<file path="src/rtl/wb_port_arbiter.sv">
// MEM/WB register plus register-file write-port arbiter with a multi-cycle result FIFO.
// Define LOAD_EXT_EN to enable LB/LBU/LH/LHU load formatting; otherwise loads write the raw word.
module wb_port_arbiter #(
    parameter int DEPTH = 2,
    parameter int AW    = 5,
    parameter int DW    = 32
) (
    input  logic                    clk,
    input  logic                    rst,
    input  logic                    stall,
    input  logic                    flush,
    input  logic                    mem_valid,
    input  logic                    mem_reg_write,
    input  logic                    mem_mem_to_reg,
    input  logic [AW-1:0]           mem_dest,
    input  logic [DW-1:0]           mem_alu_out,
    input  logic [DW-1:0]           mem_read_data,
    input  logic [2:0]              mem_load_type,
    input  logic                    mc_valid,
    input  logic [AW-1:0]           mc_dest,
    input  logic [DW-1:0]           mc_data,
    output logic                    mc_ready,
    input  logic [AW-1:0]           q_a1,
    input  logic [AW-1:0]           q_a2,
    output logic                    pend_hit,
    output logic [$clog2(DEPTH):0]  fifo_count,
    output logic                    WE3,
    output logic [AW-1:0]           A3,
    output logic [DW-1:0]           WD3
);

    localparam int PW = $clog2(DEPTH);
    localparam int CW = PW + 1;

    logic          r_wb_valid;
    logic          r_wb_reg_write;
    logic          r_wb_m2r;
    logic [AW-1:0] r_wb_dest;
    logic [DW-1:0] r_wb_alu;
    logic [DW-1:0] r_wb_rdata;
`ifdef LOAD_EXT_EN
    logic [2:0]    r_wb_ltype;
`endif

    logic [AW-1:0] r_fifo_dest [DEPTH];
    logic [DW-1:0] r_fifo_data [DEPTH];
    logic [PW-1:0] r_wr_ptr;
    logic [PW-1:0] r_rd_ptr;
    logic [CW-1:0] r_count;

    logic          w_pipe_we;
    logic          w_push;
    logic          w_pop;
    logic          w_mc_acc;
    logic [DW-1:0] w_load;
    logic [DW-1:0] w_wb_data;
    logic          w_buf_hit;
    logic [PW-1:0] w_off;

    always_ff @(posedge clk or posedge rst) begin
        if (rst) begin
            r_wb_valid     <= 1'b0;
            r_wb_reg_write <= 1'b0;
            r_wb_m2r       <= 1'b0;
            r_wb_dest      <= '0;
            r_wb_alu       <= '0;
            r_wb_rdata     <= '0;
`ifdef LOAD_EXT_EN
            r_wb_ltype     <= '0;
`endif
        end else if (flush) begin
            r_wb_valid     <= 1'b0;
        end else if (!stall) begin
            r_wb_valid     <= mem_valid;
            r_wb_reg_write <= mem_reg_write;
            r_wb_m2r       <= mem_mem_to_reg;
            r_wb_dest      <= mem_dest;
            r_wb_alu       <= mem_alu_out;
            r_wb_rdata     <= mem_read_data;
`ifdef LOAD_EXT_EN
            r_wb_ltype     <= mem_load_type;
`endif
        end
    end

`ifdef LOAD_EXT_EN
    logic [7:0]  w_byte;
    logic [15:0] w_half;

    // Little-endian lane select on the stored effective address
    always_comb begin
        w_byte = 8'(r_wb_rdata >> {r_wb_alu[1:0], 3'b000});
        w_half = 16'(r_wb_rdata >> {r_wb_alu[1], 4'b0000});
        case (r_wb_ltype)
            3'd1:    w_load = {{(DW-8){w_byte[7]}}, w_byte};
            3'd2:    w_load = {{(DW-8){1'b0}}, w_byte};
            3'd3:    w_load = {{(DW-16){w_half[15]}}, w_half};
            3'd4:    w_load = {{(DW-16){1'b0}}, w_half};
            default: w_load = r_wb_rdata;
        endcase
    end
`else
    logic w_unused;
    assign w_unused = ^mem_load_type;
    assign w_load   = r_wb_rdata;
`endif

    assign w_wb_data = r_wb_m2r ? w_load : r_wb_alu;
    assign w_pipe_we = r_wb_valid & r_wb_reg_write & (r_wb_dest != '0);

    assign mc_ready   = (r_count < CW'(DEPTH));
    assign fifo_count = r_count;
    assign w_mc_acc   = mc_valid & mc_ready;
    assign w_push     = w_mc_acc & (mc_dest != '0);
    assign w_pop      = ~w_pipe_we & (r_count != '0);

    always_comb begin
        WE3 = 1'b0;
        A3  = '0;
        WD3 = '0;
        if (w_pipe_we) begin
            WE3 = 1'b1;
            A3  = r_wb_dest;
            WD3 = w_wb_data;
        end else if (r_count != '0) begin
            WE3 = 1'b1;
            A3  = r_fifo_dest[r_rd_ptr];
            WD3 = r_fifo_data[r_rd_ptr];
        end
    end

    always_ff @(posedge clk) begin
        if (w_push) begin
            r_fifo_dest[r_wr_ptr] <= mc_dest;
            r_fifo_data[r_wr_ptr] <= mc_data;
        end
    end

    always_ff @(posedge clk or posedge rst) begin
        if (rst) begin
            r_wr_ptr <= '0;
            r_rd_ptr <= '0;
            r_count  <= '0;
        end else begin
            if (w_push)
                r_wr_ptr <= r_wr_ptr + PW'(1);
            if (w_pop)
                r_rd_ptr <= r_rd_ptr + PW'(1);
            case ({w_push, w_pop})
                2'b10:   r_count <= r_count + CW'(1);
                2'b01:   r_count <= r_count - CW'(1);
                default: r_count <= r_count;
            endcase
        end
    end

    // Entry i is live when its distance from the read pointer is below count
    always_comb begin
        w_buf_hit = 1'b0;
        w_off     = '0;
        for (int i = 0; i < DEPTH; i++) begin
            w_off = PW'(i) - r_rd_ptr;
            if (({1'b0, w_off} < r_count) && (r_fifo_dest[i] != '0) &&
                ((r_fifo_dest[i] == q_a1) || (r_fifo_dest[i] == q_a2)))
                w_buf_hit = 1'b1;
        end
    end

    assign pend_hit = w_buf_hit |
                      (w_mc_acc & (mc_dest != '0) &
                       ((mc_dest == q_a1) | (mc_dest == q_a2)));

endmodule

</file>
<file path="config.mk">
export PLATFORM = asap7
export DESIGN_NAME = wb_port_arbiter
export DESIGN_NICKNAME = d
export VERILOG_FILES = /design/src/rtl/wb_port_arbiter.sv
export SDC_FILE = /design/constraint.sdc
export NUM_CORES = 1
export LEC_CHECK = 0
export ABC_AREA = 1
export BUFFER_PORTS_ARGS = -buffer_cell BUFx2_ASAP7_75t_R
export CORE_UTILIZATION = 40
export CORNER = BC
export DETAILED_ROUTE_END_ITERATION = 8
export PLACE_DENSITY_LB_ADDON = 0.1
export SYNTH_ARGS = -nofsm -noshare
export SYNTH_HDL_FRONTEND = slang
export SYNTH_SLANG_ARGS = --single-unit
</file>
<file path="constraint.sdc">
# times in ps, capacitances in fF
create_clock -name clk -period 200 [get_ports clk]
set_clock_uncertainty 15 [all_clocks]
set_input_delay 0 -clock clk [delete_from_list [all_inputs] [get_ports clk]]
set_output_delay 0 -clock clk [all_outputs]
set_load 5 [all_outputs]
</file>
== After elaboration in Yosys (flattened, before gate mapping) ==
Memories as Yosys holds them, arrays and structs flattened.
Index checks and enable logic that the tools add are counted.

* Order comparisons: 3
* Mux-type cells: 14
* Add/sub/neg operators: 6
* Reduce and logical (&&, ||, !) cells: 13
* Bitwise operators: 11
* Equality and inequality tests: 9

{| class="wikitable"
|+ Operator list
! operator !! count
|-
| $mux W32 || 3
|-
| $eq A5 B5 Y1 || 6
|-
| $reduce_bool A5 Y1 || 4
|-
| $mux W5 || 2
|-
| $mux W1 || 8
|-
| $and A1 B1 Y1 || 6
|-
| $logic_and A1 B1 Y1 || 4
|-
| $lt A1 B2 Y1 || 2
|-
| $pmux W2 S2 || 1
|-
| $reduce_bool A2 Y1 || 2
|-
| $not A1 Y1 || 3
|-
| $add A1 B1 Y1 const B || 2
|-
| $add A2 B1 Y2 const B || 1
|-
| $eq A2 B1 Y1 const B || 1
|-
| $eq A2 B2 Y1 const B || 1
|-
| $logic_or A1 B1 Y1 || 2
|-
| $lt A2 B2 Y1 const B || 1
|-
| $ne A2 B1 Y1 const B || 1
|-
| $or A1 B1 Y1 || 2
|-
| $reduce_and A2 Y1 || 1
|-
| $sub A1 B1 Y1 const A || 2
|-
| $sub A2 B1 Y2 const B || 1
|}

* Bits of input ports: 127
* Flip-flop bits (word level): 76
* Logic and storage cells: 67
* RAM bits: 74
* Memories: 2

{| class="wikitable"
|+ Memories
! name !! depth !! width !! read ports !! clocked after memory_dff !! write ports !! line !! source
|-
| r_fifo_data || 2 || 32 || 1 || 0 || 1 || 46 || <nowiki>logic [DW-1:0] r_fifo_data [DEPTH];</nowiki>
|-
| r_fifo_dest || 2 || 5 || 3 || 0 || 1 || 45 || <nowiki>logic [AW-1:0] r_fifo_dest [DEPTH];</nowiki>
|}

== Longest topological paths before layout ==
Gate-level depths: netlist (run 1).

* Word-level depth: 7
* Mapped depth: 8
* Depth with buffers taken out: 7

== Worst setup path after synthesis (run 1) ==
No wires, ideal clock.

* Path kind: reg-to-reg
* Start: register r_count[1], in the netlist fifo_count[1]
* End: memory r_fifo_data[1][10]
* Stages on the path, launching flop included: 7
* Path slack: -8.8 ps
* Setup time: 15.0 ps
* Arrival time: 178.7 ps
* Clock period less this slack: 208.8 ps
* Required time: 170.0 ps
* Buffers on the path: 2
* Path through: DFFASRHQNx1 -> NAND2x1 -> AOI21x1 -> NAND2x1 -> BUFx3 -> BUFx3 -> OA21x2

* Longest elaborated chain between the ends: 5

{| class="wikitable"
|+ Ends and longest elaborated chain
! element !! line !! source
|-
| start, declared || 49 || <nowiki>logic [CW-1:0] r_count;</nowiki>
|-
| start signal, assigned || 150 || <nowiki>2'b10: r_count <= r_count + CW'(1);</nowiki>
|-
| start signal, assigned || 151 || <nowiki>2'b01: r_count <= r_count - CW'(1);</nowiki>
|-
| start signal, assigned || 152 || <nowiki>default: r_count <= r_count;</nowiki>
|-
| $lt A2 B2 Y1 || 111 || <nowiki>assign mc_ready = (r_count < CW'(DEPTH));</nowiki>
|-
| $and A1 B1 Y1 || 113 || <nowiki>assign w_mc_acc = mc_valid & mc_ready;</nowiki>
|-
| $and A1 B1 Y1 || 114 || <nowiki>assign w_push = w_mc_acc & (mc_dest != '0);</nowiki>
|-
| $mux W1 || 133 || <nowiki>if (w_push) begin</nowiki>
|-
| $mux W1 (implied by the code) || 135 || <nowiki>r_fifo_data[r_wr_ptr] <= mc_data;</nowiki>
|-
| end, declared || 46 ||
|}

No other way between the ends.

== Worst setup path after layout (run 1) ==
* Start: register r_wb_reg_write
* End: output WD3[19]

* Longest elaborated chain between the ends: 3

{| class="wikitable"
|+ Ends and longest elaborated chain
! element !! line !! source
|-
| start, declared || 36 || <nowiki>logic r_wb_reg_write;</nowiki>
|-
| start signal, assigned || 75 || <nowiki>r_wb_reg_write <= mem_reg_write;</nowiki>
|-
| $and A1 B1 Y1 (2 in series) || 109 || <nowiki>assign w_pipe_we = r_wb_valid & r_wb_reg_write & (r_wb_dest != '0);</nowiki>
|-
| $mux W32 || 121 || <nowiki>if (w_pipe_we) begin</nowiki>
|-
| end, declared || 29 || <nowiki>output logic [DW-1:0] WD3</nowiki>
|}

No other way between the ends.

==> metrics.yaml, run 1 <==
via_per_inst: 5.828
wl_m2_um: 1207
ys_ff_latch: 150
grt_use_total: 0.09319
die_width_um: 18.73
avgSynthCellArea_um2: 0.1332
grt_max_degree: 42
reg2reg_to: "r_fifo_data[0][30]"
clock-sinks: 150
place_hpwl_um: 1858
grt_pass1_wl_um: 4113
reg2reg_from: "fifo_count[1]"
critPathMaxFanout: 8
globalplace.congestion: 0.5287
yosysMostFrequentCell: "AO21x1"
cts_max_level: 4
synthDistinctLibCells: 22
fin_crit_sh: 1.185
die_area_um2: 350.9
final_nets: 1766
pre_cts_slack_ps: 14.04
drt_iter0_drc: 180
worst-setup-path-type: "flop to output port"
yosys-top-cells-area: "DFFASRHQNx1, DFFHQNx1, AO21x1, NOR2x1, AO22x1"
cts_made_buffers: 17
start_util: 0.4075
ys_seq_area_frac: 0.4499
rows: 61
final_hold_viol_count: 52
wl_m4_um: 193
setup_viol_count_final: 39
synth-async-reset-ratio: 0.5067
critical_path.slowest_cell: "DFFASRHQNx1"
tightest_slew_ps: 82.96
drc: 0
timing.final.crit_period_ps: 237.1
first_global_vias: 8478
synth_area_um2: 112.0
wl_m3_um: 1489
startpoint: "r_wb_reg_write"
max_freq_mhz: 4218
cp_common_cell: "BUFx6f"
grt_setup_unrepaired: "true"
peakVddDrop_v: 0.01805
timing.slew.headroom: 0.7407
outcome: "finished with violations"
cp_data_arrival_time_ps: 222
syn_inst: 841
antennaDiodeCount: 0
ant_nets: 0
core_um2: 274.8
slowest_delay_ps: 43
synth_common_cells: "AO21x1, NOR2x1, INVx1"
power.density_nw_per_um2: 37390
timing.hold.ws_ps: -30.27
maxCapViolCount: 0
endpoint: "WD3[19]"
tritoncts: "built"
place.port_buffers: 165
path_cells: "OR2x2, AOI21x1, NOR2x2, BUFx6f, AO22x2, BUFx6f"
slew_viol_final: 0
ys_warn_count: 1
area.growth.synth_to_final_pct: 61.85
worstSetupEndpointType: "output port"
hp-class: "input port to flop"
clockBufferDepth: 2
r2r_cells: 7
synth_top_flop_cell: "DFFASRHQNx1"
routed_wirelength_um: 2996
final_layout_size_suffix_gt1_frac: 0.5478
critPathRequiredTime_ps: 185
synth_top_cell_area_share: 0.2573
violations: "hold timing, setup timing"
setup_ws_ps: -37.09
vias: 10340
r2r_slack_ps: 10
p_leak_nw: 101.4
worstSetupStartpointType: "flop"
wl_per_cell_um: 1.689
clkTransAtPathRegs_ps: 14
cts-root-buf: "BUFx4"
grt_overflow: 0
num_io_pins: 169
dr.pass1.iters: 4
clk_latency_ps: 63
synth_top_cell_by_area: "DFFASRHQNx1"
die_y_um: 18.73
worst min path at each step:
| stage | start | to | depth (start not counted) |
|---|---|---|---|
| floorplan | stall | r_wb_valid | 1 |
| global placement | mem_alu_out[5] | r_wb_alu[5] | 2 |
| detailed placement | mem_read_data[31] | r_wb_rdata[31] | 2 |
| CTS | mc_data[18] | r_fifo_data[1][18] | 2 |
| global route | mem_read_data[6] | r_wb_rdata[6] | 5 |
| finish | mem_read_data[8] | r_wb_rdata[8] | 5 |
sequential cells by signal, indices dropped and copies added, names as in the netlist, 2 cells and up:
name         count
fifo_count       2
r_fifo_data     64
r_wb_rdata      32
r_wb_dest        5
r_wb_alu        32
r_fifo_dest     10
per-stage QoR:
step | power, mW | util | instance area, µm² | TNS (ps) | cells
after floorplan | 4.132 | - | 115.4 | -107.6 | 916
after global placement | 4.693 | 0.4739 | 130.2 | 0 | 1176
after global routing | 6.973 | 0.6596 | 181.3 | -1714 | 1774
final | 6.778 | 0.6596 | 181.3 | -1345 | 1774
after CTS | 6.233 | 0.5690 | 156.4 | -1320 | 1468
after detailed placement | 4.697 | 0.4739 | 130.2 | 0 | 1176
what timing repair did:
action,CTS,global route
setup buffers,12,6
endpoints found under the hold margin,224,149
pin swaps,1,22
gates resized for setup,59,92
gates cloned,2,3
endpoints found under the setup margin,39,39
hold buffers,246,297
routing by layer:
metal	part of all wire	vias up	GRT usage
M1	-	4258	-
M2	0.40	5509	0.2213
M3	0.50	449	0.1838
M4	0.064	123	0.02912
M5	0.035	0	0.02278
M6	0	0	0
M7	0	-	0
power breakdown:
part	internal [mW]	switching [mW]	total [mW]	leakage (nW)
Combinational	1.96	1.66	3.62	76.0
Clock	0.763	0.485	1.25	5.54
Sequential	1.64	0.271	1.91	19.8
cell families (layout without fill, tap and decap cells):
| group | count (synthesis) | after routing | share of synthesized area |
|---|---|---|---|
| AO/OA/AOI/OAI | 263 | 263 | 0.2276 |
| XOR/XNOR | 33 | 33 | 0.04726 |
| buffers and inverters | 143 | 879 | 0.07395 |
| flip-flops | 150 | 150 | 0.4499 |
| other | 1 | 76 | 0.0003906 |
| AND/OR/NAND/NOR | 251 | 251 | 0.2009 |
critical path: cells and delay by family (launching register included):
kind                   cells  cell delay [ps]
flip-flops                 1               43
AO/OA/AOI/OAI              2               36
AND/OR/NAND/NOR            2               41
buffers and inverters      2               34
placed cells by master, fill, tap and decap left out, drive strengths merged:
cell / Yosys / final
BUF: 59 / 788
NAND3: 4 / 4
TIEHI: 1 / 76
AOI21: 5 / 5
AND2: 2 / 2
AO21: 177 / 177
XOR2: 21 / 21
OR2: 1 / 1
AND4: 2 / 2
OA21: 40 / 40
AND3: 36 / 36
NAND2: 53 / 53
NOR2: 150 / 150
OAI21: 3 / 3
NOR3: 3 / 3
DFFHQN: 74 / 74
XNOR2: 12 / 12
AO22: 38 / 38
DFFASRHQN: 76 / 76
INV: 84 / 91
cell type report:
| type | instances | area (µm²) |
|---|---|---|
| Clock buffer | 25 | 5.293 |
| Clock inverter | 7 | 0.6269 |
| Fill cell | 1477 | 93.56 |
| Inverter | 84 | 3.732 |
| Multi-Input combinational cell | 547 | 53.86 |
| Sequential cell | 150 | 50.39 |
| Tap cell | 122 | 3.558 |
| Tie cell | 76 | 3.324 |
| Timing Repair Buffer | 763 | 60.48 |
Note: power is estimated with default switching activity, not from simulation.
==> inputs of run 2 (changes only) <==
- ABC_AREA: 1 -> unset
- BUFFER_PORTS_ARGS: -buffer_cell BUFx2_ASAP7_75t_R -> unset
- DONT_BUFFER_PORTS: unset -> 1
==> metrics.yaml, run 2 <==
tightest_slew_ps: 76.62  # -6.343 ps
area.growth.synth_to_final_pct: 42.61
drt_iter0_drc: 177  # -1.7%
synth_area_um2: 111.0  # -0.92%
cts-root-buf: "BUFx4"
antennaDiodeCount: 0  # unchanged
timing.slew.headroom: 0.7606  # +0.01982
synth_top_cell_by_area: "DFFASRHQNx1"
power.density_nw_per_um2: 38430  # +2.8%
reg2reg_to: "r_rd_ptr"
wl_per_cell_um: 2.129  # +26%
ys_warn_count: 1  # unchanged
mostFrequentLayoutCells: "BUFx2, NAND2x1, NOR2x1, OA21x2"
core_um2: 273.0  # -0.65%
path_cells: "AND5x2, OA21x2, BUFx6f, AO32x2"
num_io_pins: 169  # unchanged
synthDistinctLibCells: 24  # +9.1%
top_regs: "r_fifo_data (64), r_wb_alu (32), r_wb_rdata (32)"
outcome: "finished with violations"
avgSynthCellArea_um2: 0.1428  # +7.2%
grt_pass1_wl_um: 4123  # +0.24%
power_mw: 6.081  # -10%
ys_seq_area_frac: 0.4541  # +0.004198
final_nets: 1453  # -18%
clk_latency_ps: 62  # about the same
grt_overflow: 0  # unchanged
first_global_vias: 7736  # -8.8%
cts_max_level: 4  # unchanged
final_core_util: 0.5795  # -0.08002
endpoint: "WD3[15]"
final_layout_size_suffix_gt1_frac: 0.5815  # +0.03364
slew_viol_final: 0  # unchanged
place_area_um2: 115.6  # -11%
grt_max_degree: 35  # -17%
fin_crit_sh: 1.214  # +0.02807
setup_tns_ps: -1430  # -85.31 ps
synth_top_cell_area_share: 0.2597  # +0.002400
globalplace.congestion: 0.5507  # +4.2%
reg2reg_from: "r_wb_dest[4]"
critical_path.slowest_cell: "DFFASRHQNx1"
cts_made_buffers: 17  # unchanged
violations: "hold timing, setup timing"
critPathRequiredTime_ps: 185  # about the same
yosys-top-cells-area: "DFFASRHQNx1, DFFHQNx1, NAND2x1, NOR2x1, OA21x2"
syn_inst: 777  # -7.6%
setup_viol_count_final: 39  # unchanged
clockBufferDepth: 2  # unchanged
cp_num_buf_inv: 1  # -1
cp.depth: 4  # -2
slowest_delay_ps: 46  # +3 ps
drc: 0  # unchanged
peakVddDrop_v: 0.01882  # +4.2%
p_leak_nw: 92.12  # -9.1%
final_hold_viol_count: 146  # +180%
worst-setup-path-type: "flop to output port"
die_width_um: 18.65  # -0.42%
r2r_cells: 5  # -2
maxCapViolCount: 0  # unchanged
clkTransAtPathRegs_ps: 13  # about the same
rows: 61  # unchanged
cp_data_arrival_time_ps: 228  # +6 ps
crit_family: "compound AO/OA/AOI/OAI gates"
critPathMaxFanout: 14  # +6
start_util: 0.4064  # -0.001137
worstSetupEndpointType: "output port"
die_area_um2: 348.0  # -0.83%
vias: 9471  # -8.4%
synth-async-reset-ratio: 0.5067  # unchanged
tritoncts: "built"
setup_ws_ps: -42.71  # -5.614 ps
ys_ff_latch: 150  # unchanged
via_per_inst: 6.487  # +11%
place.port_buffers: 0  # -100%
r2r_slack_ps: 7  # -3 ps
largest_reg_flops: 64  # unchanged
max_freq_mhz: 4120  # -2.3%
top_register: "r_fifo_data"
routed_wirelength_um: 3109  # +3.8%
synth_top_flop_cell: "DFFASRHQNx1"
ant_nets: 0  # unchanged
timing.final.crit_period_ps: 242.7  # +5.613 ps
timing.hold.ws_ps: -52.14  # -21.87 ps
final_cell_area_um2: 158.2  # -13%
mostFrequentLayoutCell: "BUFx2"
worstSetupStartpointType: "flop"
startpoint: "r_wb_dest[4]"
synth_common_cells: "NAND2x1, NOR2x1, OA21x2"
place_hpwl_um: 1879  # +1.1%
hp-class: "input port to flop"
dr.pass1.iters: 4  # unchanged
grt_use_total: 0.09522  # +0.002031
die_y_um: 18.65  # -0.42%
yosysMostFrequentCell: "NAND2x1"
clock-sinks: 150  # unchanged
grt_setup_unrepaired: "true"
-- run 2: changes by cell type after synthesis, sizes merged, moves of 32 or more --
cell | previous run | this run
AO22 | 38 | 0
AND3 | 36 | 3
OA21 | 40 | 77
INV | 84 | 38
NOR2 | 150 | 108
AO21 | 177 | 113
NAND2 | 53 | 139
AO32 | 0 | 32
-- run 2: power breakdown --
| part | leakage [nW] | internal [mW] | switching, mW |
|---|---|---|---|
| combinational | 66.1 | 1.50 | 1.39 |
| clock | 4.78 | 0.647 | 0.471 |
| sequential | 21.2 | 1.71 | 0.357 |
| total | 92.1 | 3.86 | 2.22 |
-- run 2: logic make-up after synthesis --
family | count (synthesis) | share of synthesized area
AO/OA/AOI/OAI | 229 | 0.2112
XOR/XNOR | 33 | 0.04770
buffers and inverters | 92 | 0.06925
flip-flops | 150 | 0.4541
other | 1 | 0.0003942
AND/OR/NAND/NOR | 272 | 0.2173
-- run 2: how the worst min path moves through the flow --
stage | depth (start not counted) | slack (ps) | start | to
2_1_floorplan | 1 | -19 | flush | r_wb_valid
3_3_place_gp | 1 | -19 | flush | r_wb_valid
3_5_place_dp | 1 | -19 | flush | r_wb_valid
4_1_cts | 1 | -75 | mc_data[8] | r_fifo_data[1][8]
5_1_grt | 3 | -57 | mem_read_data[17] | r_wb_rdata[17]
6_report | 3 | -52 | mem_alu_out[14] | r_wb_alu[14]
-- run 2: per-stage QoR --
stage | worst slack (ps) | cells
6_report | -42.71 | 1460
5_1_grt | -46.79 | 1460
4_1_cts | -37.80 | 1206
3_5_place_dp | 12.41 | 954
3_3_place_gp | 13.38 | 954
2_1_floorplan | 8.385 | 852
-- run 2: timing repair --
item / CTS / global route
pin swaps: 28 / 30
gates resized for setup: 59 / 21
hold buffers: 202 / 244
setup buffers: 16 / 4
setup endpoints to repair: 39 / 39
hold endpoints to repair: 225 / 149
cloned: 3 / 6
-- run 2: worst register-to-register path, stage by stage (launching register included) --
cell and delay [ps]:
DFFASRHQNx1 46, AND5x2 35, OA21x2 28, BUFx6f 19, BUFx3 16, XNOR2x2 19
-- run 2: layout make-up --
class                      instances  area [µm²]
sequential                       150       50.53
tie                               76       3.324
tap                              122       3.558
fill                            1386       114.8
timing repair buffer             509       39.89
multi-input combinational        534       54.03
inverter                          38       1.691
clock inverter                     9      0.7436
clock buffer                      22       4.461
-- run 2: metal layers --
layer | routed length (µm) | track usage | vias up
M1 | - | - | 3604
M5 | 100 | 0.02946 | 0
M7 | 0 | 0 | -
M3 | 1503 | 0.1793 | 577
M2 | 1244 | 0.2314 | 5171
M4 | 261 | 0.02911 | 119
M6 | 0 | 0 | 0
==> inputs of run 3 (changes only) <==
- CORE_UTILIZATION: 40 -> 55
==> metrics.yaml, run 3 (same netlist as run 2, synthesis figures left out) <==
outcome: "finished with violations"
violations: "hold timing, setup timing"
globalplace.congestion: 0.5731  # +4.1%
setup_ws_ps: -38.14  # +4.566 ps
final_cell_area_um2: 155.2  # -1.9%
rows: 52  # -15%
whs_path_depth: 3  # unchanged
max_freq_mhz: 4199  # +1.9%
via_per_inst: 6.777  # +4.5%
critPathMaxFanout: 16  # +2
worstSetupEndpointType: "output port"
r2r_cells: 6  # +1
area.growth.synth_to_final_pct: 39.92
tritoncts: "built"
worstSetupStartpointType: "flop"
cp_num_buf_inv: 1  # unchanged
wl_m4_um: 357  # +37%
timing.final.crit_period_ps: 238.1  # -4.566 ps
final_hold_viol_count: 167  # +14%
dp_cells: 936  # -1.9%
routed_wirelength_um: 3001  # -3.5%
core_um2: 198.6  # -27%
top_register: "r_fifo_data"
drt_iter0_drc: 231  # +31%
top_regs: "r_fifo_data (64), r_wb_alu (32), r_wb_rdata (32)"
place_area_um2: 114.7  # -0.76%
crit_family: "compound AO/OA/AOI/OAI gates"
place.port_buffers: 0  # unchanged
setup_viol_count_final: 39  # unchanged
grt_use_total: 0.1185  # +0.02324
wl_m3_um: 1511  # +0.53%
antennaDiodeCount: 0  # unchanged
die_width_um: 16.20  # -13%
final_core_util: 0.7816  # +0.2020
slowest_delay_ps: 45  # about the same
final_nets: 1433  # -1.4%
largest_reg_flops: 64  # unchanged
hp-class: "input port to flop"
finalNonFillerCells: 1423  # -2.5%
grt_setup_unrepaired: "true"
cts_made_buffers: 17  # unchanged
dr.pass1.iters: 4  # unchanged
power_mw: 6.078  # about the same
maxCapViolCount: 0  # unchanged
fin_crit_sh: 1.191  # -0.02283
path_cells: "AND5x2, OA21x2, BUFx6f, AO32x2"
vias: 9644  # +1.8%
timing.slew.headroom: 0.7171  # -0.04346
place_hpwl_um: 1715  # -8.7%
setup_tns_ps: -1336  # +94.38 ps
power.density_nw_per_um2: 39150  # +1.9%
mostFrequentLayoutCell: "BUFx2"
tightest_slew_ps: 90.53  # +13.91 ps
peakVddDrop_v: 0.01372  # -27%
mostFrequentLayoutCells: "BUFx2, NAND2x1, NOR2x1, OA21x2"
timing.hold.ws_ps: -52.27  # -0.1312 ps
grt_pass1_wl_um: 3960  # -4.0%
cp_data_arrival_time_ps: 223  # -5 ps
clkTransAtPathRegs_ps: 14  # about the same
num_io_pins: 169  # unchanged
final_layout_size_suffix_gt1_frac: 0.5694  # -0.01209
start_util: 0.5586  # +0.1522
cp.depth: 4  # unchanged
clock-sinks: 150  # unchanged
wl_per_cell_um: 2.109  # -0.96%
critPathRequiredTime_ps: 185  # about the same
p_leak_nw: 89.59  # -2.7%
clk_latency_ps: 63  # about the same
grt_overflow: 0  # unchanged
cts-root-buf: "BUFx4"
drc: 0  # unchanged
die_area_um2: 262.5  # -25%
wl_m2_um: 1029  # -17%
slew_viol_final: 0  # unchanged
cts_max_level: 4  # unchanged
critical_path.slowest_cell: "DFFASRHQNx1"
worst-setup-path-type: "flop to output port"
grt_max_degree: 43  # +23%
ant_nets: 0  # unchanged
clockBufferDepth: 2  # unchanged
first_global_vias: 7780  # +0.57%
die_y_um: 16.20  # -13%
run 3: cell types whose count changed in the layout (fill, tap and decap cells not counted), moves of 3 or more:
cell,before,now
BUFx4f,6,1
AO21x1,46,53
BUFx2,447,439
INVx3,3,0
BUFx6f,16,11
AO21x2,67,60
run 3: power breakdown:
part,switching (mW),internal (mW)
Combinational,1.36,1.44
Clock,0.489,0.722
Sequential,0.354,1.71
Total,2.21,3.87
run 3: final cells by class:
class,instances,area (µm²)
Multi-Input combinational cell,534,53.67
Clock inverter,9,0.8456
Tap cell,104,3.033
Timing Repair Buffer,489,37.25
Clock buffer,23,4.899
Tie cell,76,3.324
Sequential cell,150,50.53
Fill cell,807,43.39
Inverter,38,1.691
run 3: metal layers:
metal / GRT usage / vias up / part of all wire
M1: - / 3565 / -
M2: 0.2810 / 5142 / 0.34
M3: 0.2269 / 811 / 0.50
M4: 0.03436 / 126 / 0.12
M5: 0.04127 / 0 / 0.034
M6: 0 / 0 / 0
M7: 0 / - / 0
run 3: path summary, 6_finish.rpt:
kind / startpoint / endpoint / slack (ps)
setup / recovery: r_wb_dest[3] / WD3[2] / -38
hold / removal: mem_reg_write / r_wb_reg_write / -52
setup reg to reg: fifo_count[1] / r_fifo_data[0][5] / 6
hold reg to reg: r_fifo_data[0][31] / r_fifo_data[0][31] / 36
max in group asynchronous: rst / r_wb_alu[18] / 134
min in group asynchronous: rst / r_wb_alu[4] / -4
run 3: through the flow:
stage,hold WS (ps),setup slack (ps)
after detailed placement,-18.36,18.41
after CTS,-74.88,-38.92
final,-52.27,-38.14
after global routing,-54.87,-43.47
after global placement,-18.88,20.95
after floorplan,-19.35,8.385
run 3: repair_timing:
item / in CTS / in global routing
hold endpoints to repair: 225 / 172
setup endpoints to repair: 39 / 39
cloned: 2 / 1
gates resized for setup: 58 / 3
setup buffers: 12 / 2
hold buffers: 198 / 240
pin swaps: 41 / 31
run 3: worst reg2reg max path, stage by stage (launching register included):
cell and delay, ps:
DFFASRHQNx1 48, AND2x2 20, AND3x2 27, BUFx6f 27
NOR2x1 20, AO21x2 20, BUFx2 13
